[config.mk]
export PLATFORM = ihp-sg13g2
export DESIGN_NAME = list_fold
export DESIGN_NICKNAME = d
export VERILOG_FILES = /design/src/rtl/map_pkg.sv /design/src/rtl/list_fold_mem.sv /design/src/rtl/list_fold.sv
export SDC_FILE = /design/constraint.sdc
export NUM_CORES = 1
export LEC_CHECK = 0
export ABC_AREA = 1
export BUFFER_PORTS_ARGS = -buffer_cell sg13g2_buf_2
export CAP_MARGIN = 20
export CORE_ASPECT_RATIO = 1.1
export CORE_MARGIN = 24
export CORE_UTILIZATION = 30
export DETAILED_ROUTE_END_ITERATION = 12
export HOLD_SLACK_MARGIN = 0.1
export PLACE_DENSITY = 0.57
export SETUP_SLACK_MARGIN = 0.3
export SYNTH_ARGS = -nofsm -noshare
export SYNTH_HDL_FRONTEND = slang
export SYNTH_SLANG_ARGS = --single-unit
[constraint.sdc]
create_clock -name clk -period 3.35 [get_ports clk]
set_input_delay 0.5025 -clock clk [delete_from_list [all_inputs] [get_ports clk]]
set_output_delay 0.5025 -clock clk [all_outputs]
set_load 0.02 [all_outputs]
[src/rtl/map_pkg.sv]
// Shared definitions for the map stage and its list_fold back end.
//   element_t    : (value, pointer) pair used for list cells in map.
//   fold_op_e    : fold operator selector sampled with the head pointer.
//   fold_state_e : list_fold controller states.
//   NIL_IDX      : index of the Nil sentinel cell.
package map_pkg;

    localparam int ELEM_DATA_W = 32;
    localparam int ELEM_PTR_W  = 8;
    localparam int NIL_IDX     = 0;

    typedef struct packed {
        logic [ELEM_DATA_W-1:0] value;
        logic [ELEM_PTR_W-1:0]  ptr;
    } element_t;

    typedef enum logic [1:0] {
        FOLD_SUM   = 2'b00,
        FOLD_MAX   = 2'b01,
        FOLD_COUNT = 2'b10,
        FOLD_XOR   = 2'b11
    } fold_op_e;

    typedef enum logic [1:0] {
        ST_IDLE = 2'b00,
        ST_WALK = 2'b01,
        ST_DONE = 2'b10
    } fold_state_e;

endpackage

[src/rtl/list_fold_mem.sv]
// Cell buffer for list_fold: DEPTH x DATA_W register file with one
// synchronous write port and one combinational read port.
//   clk     : clock
//   wr_en   : write strobe
//   wr_idx  : write index
//   wr_data : write value
//   rd_idx  : read index
//   rd_data : read value (combinational from rd_idx)
module list_fold_mem #(
    parameter int DEPTH  = 8,
    parameter int DATA_W = 32,
    parameter int PTR_W  = $clog2(DEPTH)
) (
    input  logic              clk,
    input  logic              wr_en,
    input  logic [PTR_W-1:0]  wr_idx,
    input  logic [DATA_W-1:0] wr_data,
    input  logic [PTR_W-1:0]  rd_idx,
    output logic [DATA_W-1:0] rd_data
);

    // Contents are deliberately not reset; every cell is written before use.
    logic [DATA_W-1:0] mem_q [DEPTH];

    always_ff @(posedge clk) begin
        if (wr_en) begin
            mem_q[wr_idx] <= wr_data;
        end
    end

    assign rd_data = mem_q[rd_idx];

endmodule

[src/rtl/list_fold.sv]
// list_fold: buffers result-list cells written by map, then on receipt of
// the final list pointer walks cells head_ptr-1 down to 1 and reduces them
// with the selected operator. The result leaves on a ready/valid channel.
//   clk, rst                           : clock, synchronous active-high reset
//   cell_valid/cell_ready/idx/data     : cell write channel (IDLE only)
//   head_valid/head_ready/head_ptr/op  : list length (incl. Nil) + operator
//   res_valid/res_ready                : result handshake
//   res_data, res_len, res_err         : folded value, cells folded, bad head
module list_fold
    import map_pkg::*;
#(
    parameter int DEPTH  = 8,
    parameter int DATA_W = 32,
    parameter int PTR_W  = $clog2(DEPTH)
) (
    input  logic              clk,
    input  logic              rst,
    input  logic              cell_valid,
    output logic              cell_ready,
    input  logic [PTR_W-1:0]  cell_idx,
    input  logic [DATA_W-1:0] cell_data,
    input  logic              head_valid,
    output logic              head_ready,
    input  logic [PTR_W:0]    head_ptr,
    input  logic [1:0]        op,
    output logic              res_valid,
    input  logic              res_ready,
    output logic [DATA_W-1:0] res_data,
    output logic [PTR_W:0]    res_len,
    output logic              res_err
);

    localparam logic [PTR_W:0]   HEAD_MAX  = (PTR_W + 1)'(DEPTH);
    localparam logic [PTR_W-1:0] LAST_IDX  = PTR_W'(NIL_IDX + 1);

    fold_state_e       state_q, state_d;
    fold_op_e          op_q, op_d;
    logic [DATA_W-1:0] acc_q, acc_d;
    logic [PTR_W:0]    len_q, len_d;
    logic [PTR_W-1:0]  p_q, p_d;
    logic              err_q, err_d;

    logic              cell_wr;
    logic [DATA_W-1:0] rd_data;

    function automatic logic [DATA_W-1:0] fold_step(
        input fold_op_e          f,
        input logic [DATA_W-1:0] a,
        input logic [DATA_W-1:0] x
    );
        logic [DATA_W-1:0] r;
        case (f)
            FOLD_SUM:   r = a + x;
            FOLD_MAX:   r = (x > a) ? x : a;
            FOLD_COUNT: r = a + DATA_W'(1);
            FOLD_XOR:   r = a ^ x;
            default:    r = a;
        endcase
        return r;
    endfunction

    list_fold_mem #(
        .DEPTH  (DEPTH),
        .DATA_W (DATA_W),
        .PTR_W  (PTR_W)
    ) u_mem (
        .clk     (clk),
        .wr_en   (cell_wr),
        .wr_idx  (cell_idx),
        .wr_data (cell_data),
        .rd_idx  (p_q),
        .rd_data (rd_data)
    );

    always_comb begin
        state_d = state_q;
        op_d    = op_q;
        acc_d   = acc_q;
        len_d   = len_q;
        p_d     = p_q;
        err_d   = err_q;
        cell_wr = 1'b0;
        case (state_q)
            ST_IDLE: begin
                // A cell written on the same edge as the head is accepted is
                // already in the buffer when the walk reads it next cycle.
                cell_wr = cell_valid;
                if (head_valid) begin
                    op_d  = fold_op_e'(op);
                    acc_d = '0;
                    len_d = '0;
                    if (head_ptr == '0 || head_ptr > HEAD_MAX) begin
                        err_d   = 1'b1;
                        state_d = ST_DONE;
                    end else if (head_ptr == (PTR_W + 1)'(1)) begin
                        state_d = ST_DONE;
                    end else begin
                        p_d     = PTR_W'(head_ptr - (PTR_W + 1)'(1));
                        state_d = ST_WALK;
                    end
                end
            end
            ST_WALK: begin
                acc_d = fold_step(op_q, acc_q, rd_data);
                len_d = len_q + (PTR_W + 1)'(1);
                if (p_q == LAST_IDX) begin
                    state_d = ST_DONE;
                end else begin
                    p_d = p_q - PTR_W'(1);
                end
            end
            ST_DONE: begin
                if (res_ready) begin
                    err_d   = 1'b0;
                    state_d = ST_IDLE;
                end
            end
            default: state_d = ST_IDLE;
        endcase
    end

    always_ff @(posedge clk) begin
        if (rst) begin
            state_q <= ST_IDLE;
            op_q    <= FOLD_SUM;
            acc_q   <= '0;
            len_q   <= '0;
            p_q     <= '0;
            err_q   <= 1'b0;
        end else begin
            state_q <= state_d;
            op_q    <= op_d;
            acc_q   <= acc_d;
            len_q   <= len_d;
            p_q     <= p_d;
            err_q   <= err_d;
        end
    end

    // All handshake outputs decode the state register only, so res_ready
    // has no combinational route to cell_ready or head_ready.
    assign cell_ready = (state_q == ST_IDLE);
    assign head_ready = (state_q == ST_IDLE);
    assign res_valid  = (state_q == ST_DONE);
    assign res_data   = acc_q;
    assign res_len    = len_q;
    assign res_err    = err_q;

endmodule

Word-level counts from Yosys, hierarchy flattened
Memory sizes are Yosys's and may differ from the RTL's. A register that Yosys moved wholly into a read port is not among the register bits.
Cells that the tools add are included.
- div/mod/pow operators: 0
- bitwise logic cells: 1
- reduce and logical (&&, ||, !) cells: 12
- mux-type cells: 26
- $mul: 0
- equal/unequal tests: 15
- shift-type cells: 0
- $lt $le $gt $ge: 2
- add/sub/neg operators: 5
- operators by type and width (cell ; number):
    $pmux 32 s4 ; 1
    $mux 32 ; 2
    $pmux 32 s2 ; 1
    $add 32x1->32 const B ; 1
    $add 32x32->32 ; 1
    $gt 32x32->1 ; 1
    $xor 32x32->32 ; 1
    $mux 3 ; 6
    $mux 2 ; 5
    $ne 2x2->1 const B ; 4
    $pmux 4 s2 ; 1
    $eq 2x2->1 const B ; 3
    $mux 1 ; 6
    $ne 2x1->1 const B ; 3
    $pmux 2 s3 ; 1
    $pmux 3 s2 ; 1
    $reduce_and 3->1 ; 2
    $sub 3x1->3 const B ; 2
    $reduce_and 5->1 ; 1
    $add 4x1->4 const B ; 1
    $eq 2x1->1 const B ; 2
    $eq 4x1->1 const B ; 1
    $gt 4x4->1 const B ; 1
    $logic_not 2->1 ; 2
    other kinds (9) ; 11
- logic and storage cells: 68
- latch bits: 0
- bits in writable memories: 256
- output and inout port bits: 40
- register bits: 44
- memories: 1
- ROM bits: 0
- memories (name ; words ; bits a word ; rd ports ; clocked after memory_dff ; write ports ; line ; text):
    u_mem.mem_q ; 8 ; 32 ; 1 ; 1 ; 1 ; list_fold_mem.sv:23 ; logic [DATA_W-1:0] mem_q [DEPTH];

Logic depth before layout (Yosys ltp)
Gate-level depths: netlist of run 1.
- depth after elaboration: 7
- depth in mapped cells: 45

Cells and area by module
A second synthesis of run 1 with hierarchy kept.
- cell total of the unflattened synthesis: 2468
- area, all modules: 33903.7 um^2
- by module, submodules not included (module ; cells each ; instances ; sequential area each (um^2) ; area an instance (um^2)):
    list_fold_mem ; 1660 ; 1 ; 12541.1 ; 25129.4
    list_fold ; 808 ; 1 ; 2155.5 ; 8774.2

Worst setup path before layout of run 1
OpenSTA, ideal clock, no wires.
- path kind: register -> register
- start point: register (tool-made name)
- end point: register acc_q[30] (netlist: res_data[30])
- required time: 3226 ps
- buffers on the path: 2
- arrival: 3164 ps
- slack: 61 ps
- stages on the path, launching flop included: 44
- period minus slack after synthesis: 3289 ps
- cell sequence: dfrbpq_1 -> buf_16 -> buf_16 -> a21oi_2 -> nand2_1 -> nand3_1 -> nand2_2 -> nor2_2 -> xnor2_1 -> nor2b_2 -> nor2b_2 -> nand2_2 -> nand3_1 -> nand3_1 -> nand3_1 -> nand2_2 -> nand3_1 -> nand2_2 -> [... 8 more ...] -> nand3_1 -> nand2_2 -> nand3_1 -> nand2_2 -> nand3_1 -> nand2_2 -> nand3_1 -> nand2_2 -> nand3_1 -> nand2_2 -> nand3_1 -> nand2_2 -> nand2_2 -> nand2_2 -> nand3_1 -> nand2_1 -> nand2_2 -> a21oi_2
- RTL lines (item ; line ; text):
    end signal: assignment ; list_fold.sv:126 ; acc_q <= '0;
    end signal: assignment ; list_fold.sv:133 ; acc_q <= acc_d;
    end: declaration ; list_fold.sv:38 ; logic [DATA_W-1:0] acc_q, acc_d;

==> key figures, run 1 <==
Setup path
  • Slowest CP cell: dfrbpq_2
  • Largest stage delay on the critical path: 0.24 ns
  • Required @ worst endpoint: 3.50 ns
  • Most frequent CP cell: buf_1
  • CP max FO: 8
  • Crit start category: flop
  • Nature of the critical path endpoint: flop
  • CP Class: flop to flop
  • CP arrival: 4.78 ns

Clocking
  • CTS Root Cell: buf_16
  • CTS tree: done
  • Worst-Skew Late Latency: 0.29 ns
  • Clock-pin slew on the worst setup and hold paths: 0.02 ns
  • CTS sink cnt: 303
  • Clock Path Buffers: 3
  • TritonCTS Buffers: 47
  • Post-CTS Hold Fix Bufs: 0
  • CTS H-tree depth: 3

Floorplanning
  • Chip height: 385 µm
  • Die width: 355 µm
  • Core Box Area: 102000 µm²
  • Rows: 88
  • Starting density of the core: 0.305
  • # IOs: 86
  • Tapcells: 0
  • Die area: 137000 µm²

Finish
  • Area grow syn2layout: 33.7%
  • Nets: 3393
  • Final Non-Filler Cells: 3348
  • Diodes inserted: 0
  • Share of cells above drive strength 1: 0.103
  • Final design utilization: 0.407

STA
  • Final min period: 4.64 ns
  • Setup Skew: 0.0164 ns
  • Final TNS setup: -20.24 ns
  • Slew of the pin with the lowest slew margin: 0.558 ns
  • Fmax: 216 MHz
  • Setup WS post-layout: -1.29 ns
  • Period utilization: 1.38
  • Headroom to the max-slew limit: 0.777
  • RSZ-0062 raised after global routing: true
  • Max-fanout violation count: 0
  • Final Hold Fails: 0
  • Max-slew violation count: 0
  • Final Setup Violations: 25

Global routing
  • Initial antenna violation count: 0
  • Vias in the first global route: 18260
  • Total grt overflow: 0
  • First-pass GRT wire length: 126000 µm
  • GRT Total Usage: 0.0777
  • Largest net degree at the start of global routing: 9

Synth
  • Synth Warn #: 1
  • Distinct cell type count after synthesis: 35
  • Synth Flop Type: dfrbpq_1
  • Synth Register Bits: 303
  • Seq/Total Area, Yosys: 0.479
  • Syn Std Cell Area: 31000 µm²
  • Post-Synthesis Cells: 2239
  • Average size of a mapped cell: 13.9 µm²

Placed design
  • Setup WS pre-CTS: -0.271 ns
  • Gpl congestion: 0.499
  • Placed cell count: 2840
  • Port Buffers: 85
  • HPWL Detailed: 57500 µm

Job
  • Max_cap viols: 0

Drt
  • DRC Markers: 0
  • First-pass detailed-route iteration total: 5
  • WL final: 86000 µm
  • Drt via density: 5.73
  • Via count: 19191
  • Post-route ant nets: 0
  • Wirelength per Cell: 25.7 µm
  • DR iter-0 viols: 1268

Power and ir drop
  • Peak supply drop: 7.76 mV
  • Static Leak: 3990 nW
  • PD cells: 337 nW/µm²

Worst hold path
  • Worst hold-check path type: flop to flop

Outcome
  • Outcome: finished, violations left
  • Violated checks: setup timing
-- routing by layer --
layer	up-vias	global-route usage	wire length, µm
Metal5	-	0.000174	208
Metal2	8563	0.189	41800
Metal3	1074	0.113	34100
Metal1	9480	-	-
Metal4	74	0.0176	9950
-- stage by stage --
step / hold WS, ns / cell area, µm² / total power, mW
6_report: 0.285 / 41500 / 14.0
5_1_grt: 0.297 / 41500 / 14.6
4_1_cts: 0.287 / 40700 / 13.8
3_5_place_dp: 0.278 / 35600 / 10.3
3_3_place_gp: 0.275 / 35600 / 10.2
2_1_floorplan: 0.266 / 33300 / 9.13
-- state kept, by name, indices dropped and copies added (netlist names), named ones only --
name         flops
op_q             2
p_q              3
res_data        32
res_err          1
res_len          4
state_q          2
u_mem.mem_q    256
-- cell families after synthesis --
logic type      after synthesis  share of synthesized area
other cells                   1                   0.000234
compound gates              515                      0.152
flops                       303                      0.479
buf+inv                     330                     0.0776
simple gates               1079                      0.286
xor+xnor                     11                    0.00515
-- power breakdown --
group / switching (mW) / internal (mW) / total (mW)
clock network: 1.13 / 2.13 / 3.26
logic: 2.24 / 1.61 / 3.85
registers: 0.401 / 6.45 / 6.85
total: 3.77 / 10.2 / 14.0
-- synth_stat cells (10+ instances only) --
master | count | share of area
nor2b_1 | 35 | 0.010
xnor2_1 | 10 | 0.0047
a21oi_1 | 142 | 0.042
buf_2 | 24 | 0.0070
buf_4 | 15 | 0.0070
dfrbpq_1 | 303 | 0.48
buf_1 | 103 | 0.024
nor2_1 | 110 | 0.026
nand2_1 | 483 | 0.11
nand2b_1 | 135 | 0.039
nand3_1 | 239 | 0.070
nand3b_1 | 17 | 0.0070
nand2_2 | 35 | 0.012
inv_1 | 179 | 0.031
o21ai_1 | 359 | 0.10
-- worst paths after layout --
path	cells after the start	end	start	slack [ns]
max reg2reg	53	res_data[7]	flop	-1.29
min reg2reg	2	u_mem.mem_q[0][12]	u_mem.mem_q[0][12]	0.29
min	2	u_mem.mem_q[0][12]	u_mem.mem_q[0][12]	0.29
max	53	res_data[7]	flop	-1.29
-- what timing repair did --
item | CTS | global route
pin swaps | 13 | 33
setup endpoints to repair | 32 | 32
setup buffers | 397 | 61
gates resized for setup | 12 | 109
-- placed cells by master, fill, tap and decap left out, types with 5 or more instances in the layout --
cell and n:
nand2b_1 135, nand3b_1 17, nor2_2 5, buf_1 676, buf_8 20, dfrbpq_1 302
inv_1 180, buf_16 49, nor3_1 5, a21oi_2 14, o21ai_1 359, a21oi_1 133
nor4_1 5, nand4_1 5, nor2b_1 35, nor2_1 107, nand2_2 40, nand3_1 239
xnor2_1 10, buf_2 194, nand2_1 478, buf_4 14, tiehi 303
-- area by class of cell --
type | instances | area [µm²]
Fill cell | 6426 | 60400
Multi-Input combinational cell | 1605 | 13800
Inverter | 183 | 1020
Tie cell | 303 | 2200
Timing Repair Buffer | 904 | 7340
Sequential cell | 303 | 14800
Clock buffer | 49 | 2220
Clock inverter | 1 | 5.44
-- critical path: cells and delay by family (launching register included) --
kind,cells,cell delay [ns]
buf+inv,35,2.84
simple gates,14,1.04
compound gates,4,0.37
flops,1,0.24
No activity file was read; power rests on OpenSTA's default activity.
==> run 2: changes to the inputs <==
MAX_ROUTING_LAYER = Metal4   (was unset)
==> key figures, run 2 (synthesized netlist as in run 1, its figures left out) <==
Global routing
  • Largest net degree at the start of global routing: 9 (unchanged)
  • Initial antenna violation count: 0 (unchanged)
  • First-pass GRT wire length: 126000 µm (+0.42%)
  • Vias in the first global route: 18403 (+0.78%)
  • GRT Total Usage: 0.108 (+0.0299)
  • Total grt overflow: 0 (unchanged)

Setup path
  • Largest stage delay on the critical path: 0.24 ns (about the same)
  • Reg2reg path depth: 51 (-3.8%)
  • Reg-to-reg endpoint: res_data[6]
  • Reg2Reg Setup Slack: -1.14 ns (+0.15 ns)
  • CP max FO: 8 (unchanged)
  • Crit path to: res_data[6]
  • Required @ worst endpoint: 3.50 ns (about the same)
  • Nature of the critical path endpoint: flop
  • Crit start category: flop
  • Most frequent CP cell: buf_1
  • Slowest CP cell: dfrbpq_2
  • CP Class: flop to flop
  • CP arrival: 4.64 ns (-0.14 ns)

Finish
  • Area grow syn2layout: 33.6% (about the same)
  • Final design utilization: 0.407 (about the same)
  • Post-route cell area: 41400 µm² (about the same)
  • Commonest cells after routing, fill and taps aside: buf_1 (670), nand2_1 (479), o21ai_1 (359), tiehi (303), dfrbpq_1 (302)
  • Share of cells above drive strength 1: 0.104 (+0.000958)
  • Diodes inserted: 0 (unchanged)
  • Top reg by flops: u_mem.mem_q
  • Nets: 3391 (-0.059%)
  • Max FFs per register: 256 (unchanged)
  • Leading cell type in the layout, fill and taps excluded: buf_1

STA
  • Setup WS post-layout: -1.14 ns (+0.145 ns)
  • Max-fanout violation count: 0 (unchanged)
  • RSZ-0062 raised after global routing: true
  • Final TNS setup: -20.19 ns (+0.0458 ns)
  • Final min period: 4.49 ns (-0.145 ns)
  • Slew of the pin with the lowest slew margin: 0.589 ns (+0.0308 ns)
  • Fmax: 223 MHz (+3.2%)
  • Max-slew violation count: 0 (unchanged)
  • Headroom to the max-slew limit: 0.765 (-0.0123)
  • Final Setup Violations: 25 (unchanged)
  • Period utilization: 1.34 (-0.0434)
  • Final Hold Fails: 0 (unchanged)
  • Setup Skew: 0.0168 ns (+0.000465 ns)

Power and ir drop
  • Total power: 14.0 mW (+0.13%)
  • Switching Fraction: 0.271 (+0.00101)
  • Static Leak: 3990 nW (about the same)
  • Comb power frac: 0.277 (about the same)
  • Peak supply drop: 7.75 mV (about the same)
  • PD cells: 337 nW/µm² (+0.22%)
  • Seq pwr share: 0.490 (about the same)
  • Switch Pwr: 3.79 mW (+0.51%)
  • Cell internal pwr: 10.2 mW (about the same)
  • Clock Power Share: 0.233 (about the same)

Floorplanning
  • Rows: 88 (unchanged)
  • Die area: 137000 µm² (unchanged)
  • # IOs: 86 (unchanged)
  • Tapcells: 0 (unchanged)
  • Core Box Area: 102000 µm² (unchanged)
  • Chip height: 385 µm (unchanged)
  • Die width: 355 µm (unchanged)
  • Starting density of the core: 0.305 (unchanged)

Drt
  • WL Metal2: 42800 µm (+2.3%)
  • Via count: 19114 (-0.40%)
  • Post-route ant nets: 0 (unchanged)
  • WL final: 87100 µm (+1.3%)
  • DRC Markers: 0 (unchanged)
  • Drt via density: 5.71 (-0.34%)
  • Routed wl Metal3: 35300 µm (+3.6%)
  • Highest Signal Layer: Metal4
  • First-pass detailed-route iteration total: 5 (unchanged)
  • DR iter-0 viols: 1363 (+7.5%)
  • Wirelength per Cell: 26.0 µm (+1.3%)
  • DR WL Metal4: 9060 µm (-8.9%)

Clocking
  • Clock Path Buffers: 3 (unchanged)
  • CTS tree: done
  • Clock-pin slew on the worst setup and hold paths: 0.03 ns (about the same)
  • CTS H-tree depth: 3 (unchanged)
  • Worst-Skew Late Latency: 0.29 ns (about the same)
  • CTS sink cnt: 303 (unchanged)
  • CTS Root Cell: buf_16
  • TritonCTS Buffers: 47 (unchanged)

Placed design
  • Gpl congestion: 0.618 (+24%)
  • Post-DP Area: 35600 µm² (unchanged)
  • HPWL Detailed: 57500 µm (unchanged)
  • Setup WS pre-CTS: -0.271 ns (unchanged)
  • Port Buffers: 85 (unchanged)

Worst hold path
  • Worst hold-check path type: flop to flop
  • Hold_sp: u_mem.mem_q[0][17]

Outcome
  • Violated checks: setup timing
  • Outcome: finished, violations left

Job
  • Max_cap viols: 0 (unchanged)
-- run 2: cell types whose count changed in the layout (fill, tap and decap cells not counted) --
cell	change
buf_1	-6
buf_8	-2
buf_4	+1
nand2_1	+1
buf_2	+5
nand2_2	-1
-- run 2: per-stage QoR --
step | instances | hold slack [ns]
2_1_floorplan | 2541 | 0.266
3_3_place_gp | 2840 | 0.275
3_5_place_dp | 2840 | 0.278
4_1_cts | 3287 | 0.287
5_1_grt | 3346 | 0.297
6_report | 3346 | 0.285
-- run 2: worst min path at each step --
stage,endpoint,cells past startpoint
after floorplan,u_mem.mem_q[7][2],2
after global placement,u_mem.mem_q[6][25],2
after detailed placement,u_mem.mem_q[0][17],2
after CTS,u_mem.mem_q[6][14],2
after global routing,u_mem.mem_q[6][28],2
final,u_mem.mem_q[0][17],2
-- run 2: layout make-up --
class | count | area, µm²
Fill cell | 6437 | 60400
Inverter | 183 | 1020
Clock buffer | 49 | 2220
Multi-Input combinational cell | 1605 | 13800
Clock inverter | 1 | 5.44
Timing Repair Buffer | 902 | 7310
Sequential cell | 303 | 14800
Tie cell | 303 | 2200
-- run 2: what timing repair did --
item,CTS,global route
setup buffers,397,59
setup endpoints to repair,32,32
pin swaps,13,33
hold buffers,0,0
gates resized for setup,12,109
-- run 2: layer usage --
metal	track usage	vias to the layer above
Metal5	-	-
Metal4	0.0193	0
Metal3	0.115	1085
Metal2	0.187	8546
Metal1	-	9483
-- run 2: power groups by stage --
stage / Sequential, mW / Combinational (mW) / Clock (mW)
floorplan: 6.75 / 2.38 / 0
detailed placement: 6.89 / 3.43 / 0
global route: 6.93 / 4.30 / 3.43
CTS: 6.85 / 3.62 / 3.30
global placement: 6.87 / 3.37 / 0
finish: 6.85 / 3.87 / 3.26
-- run 2: worst max-delay path: cells and delay by family, from the launching register on --
kind	cells	cell delay, ns
DFF	1	0.24
AOI/OAI and AO/OA	4	0.42
and+or+nand+nor	12	1.00
buffers and inverters	35	2.72
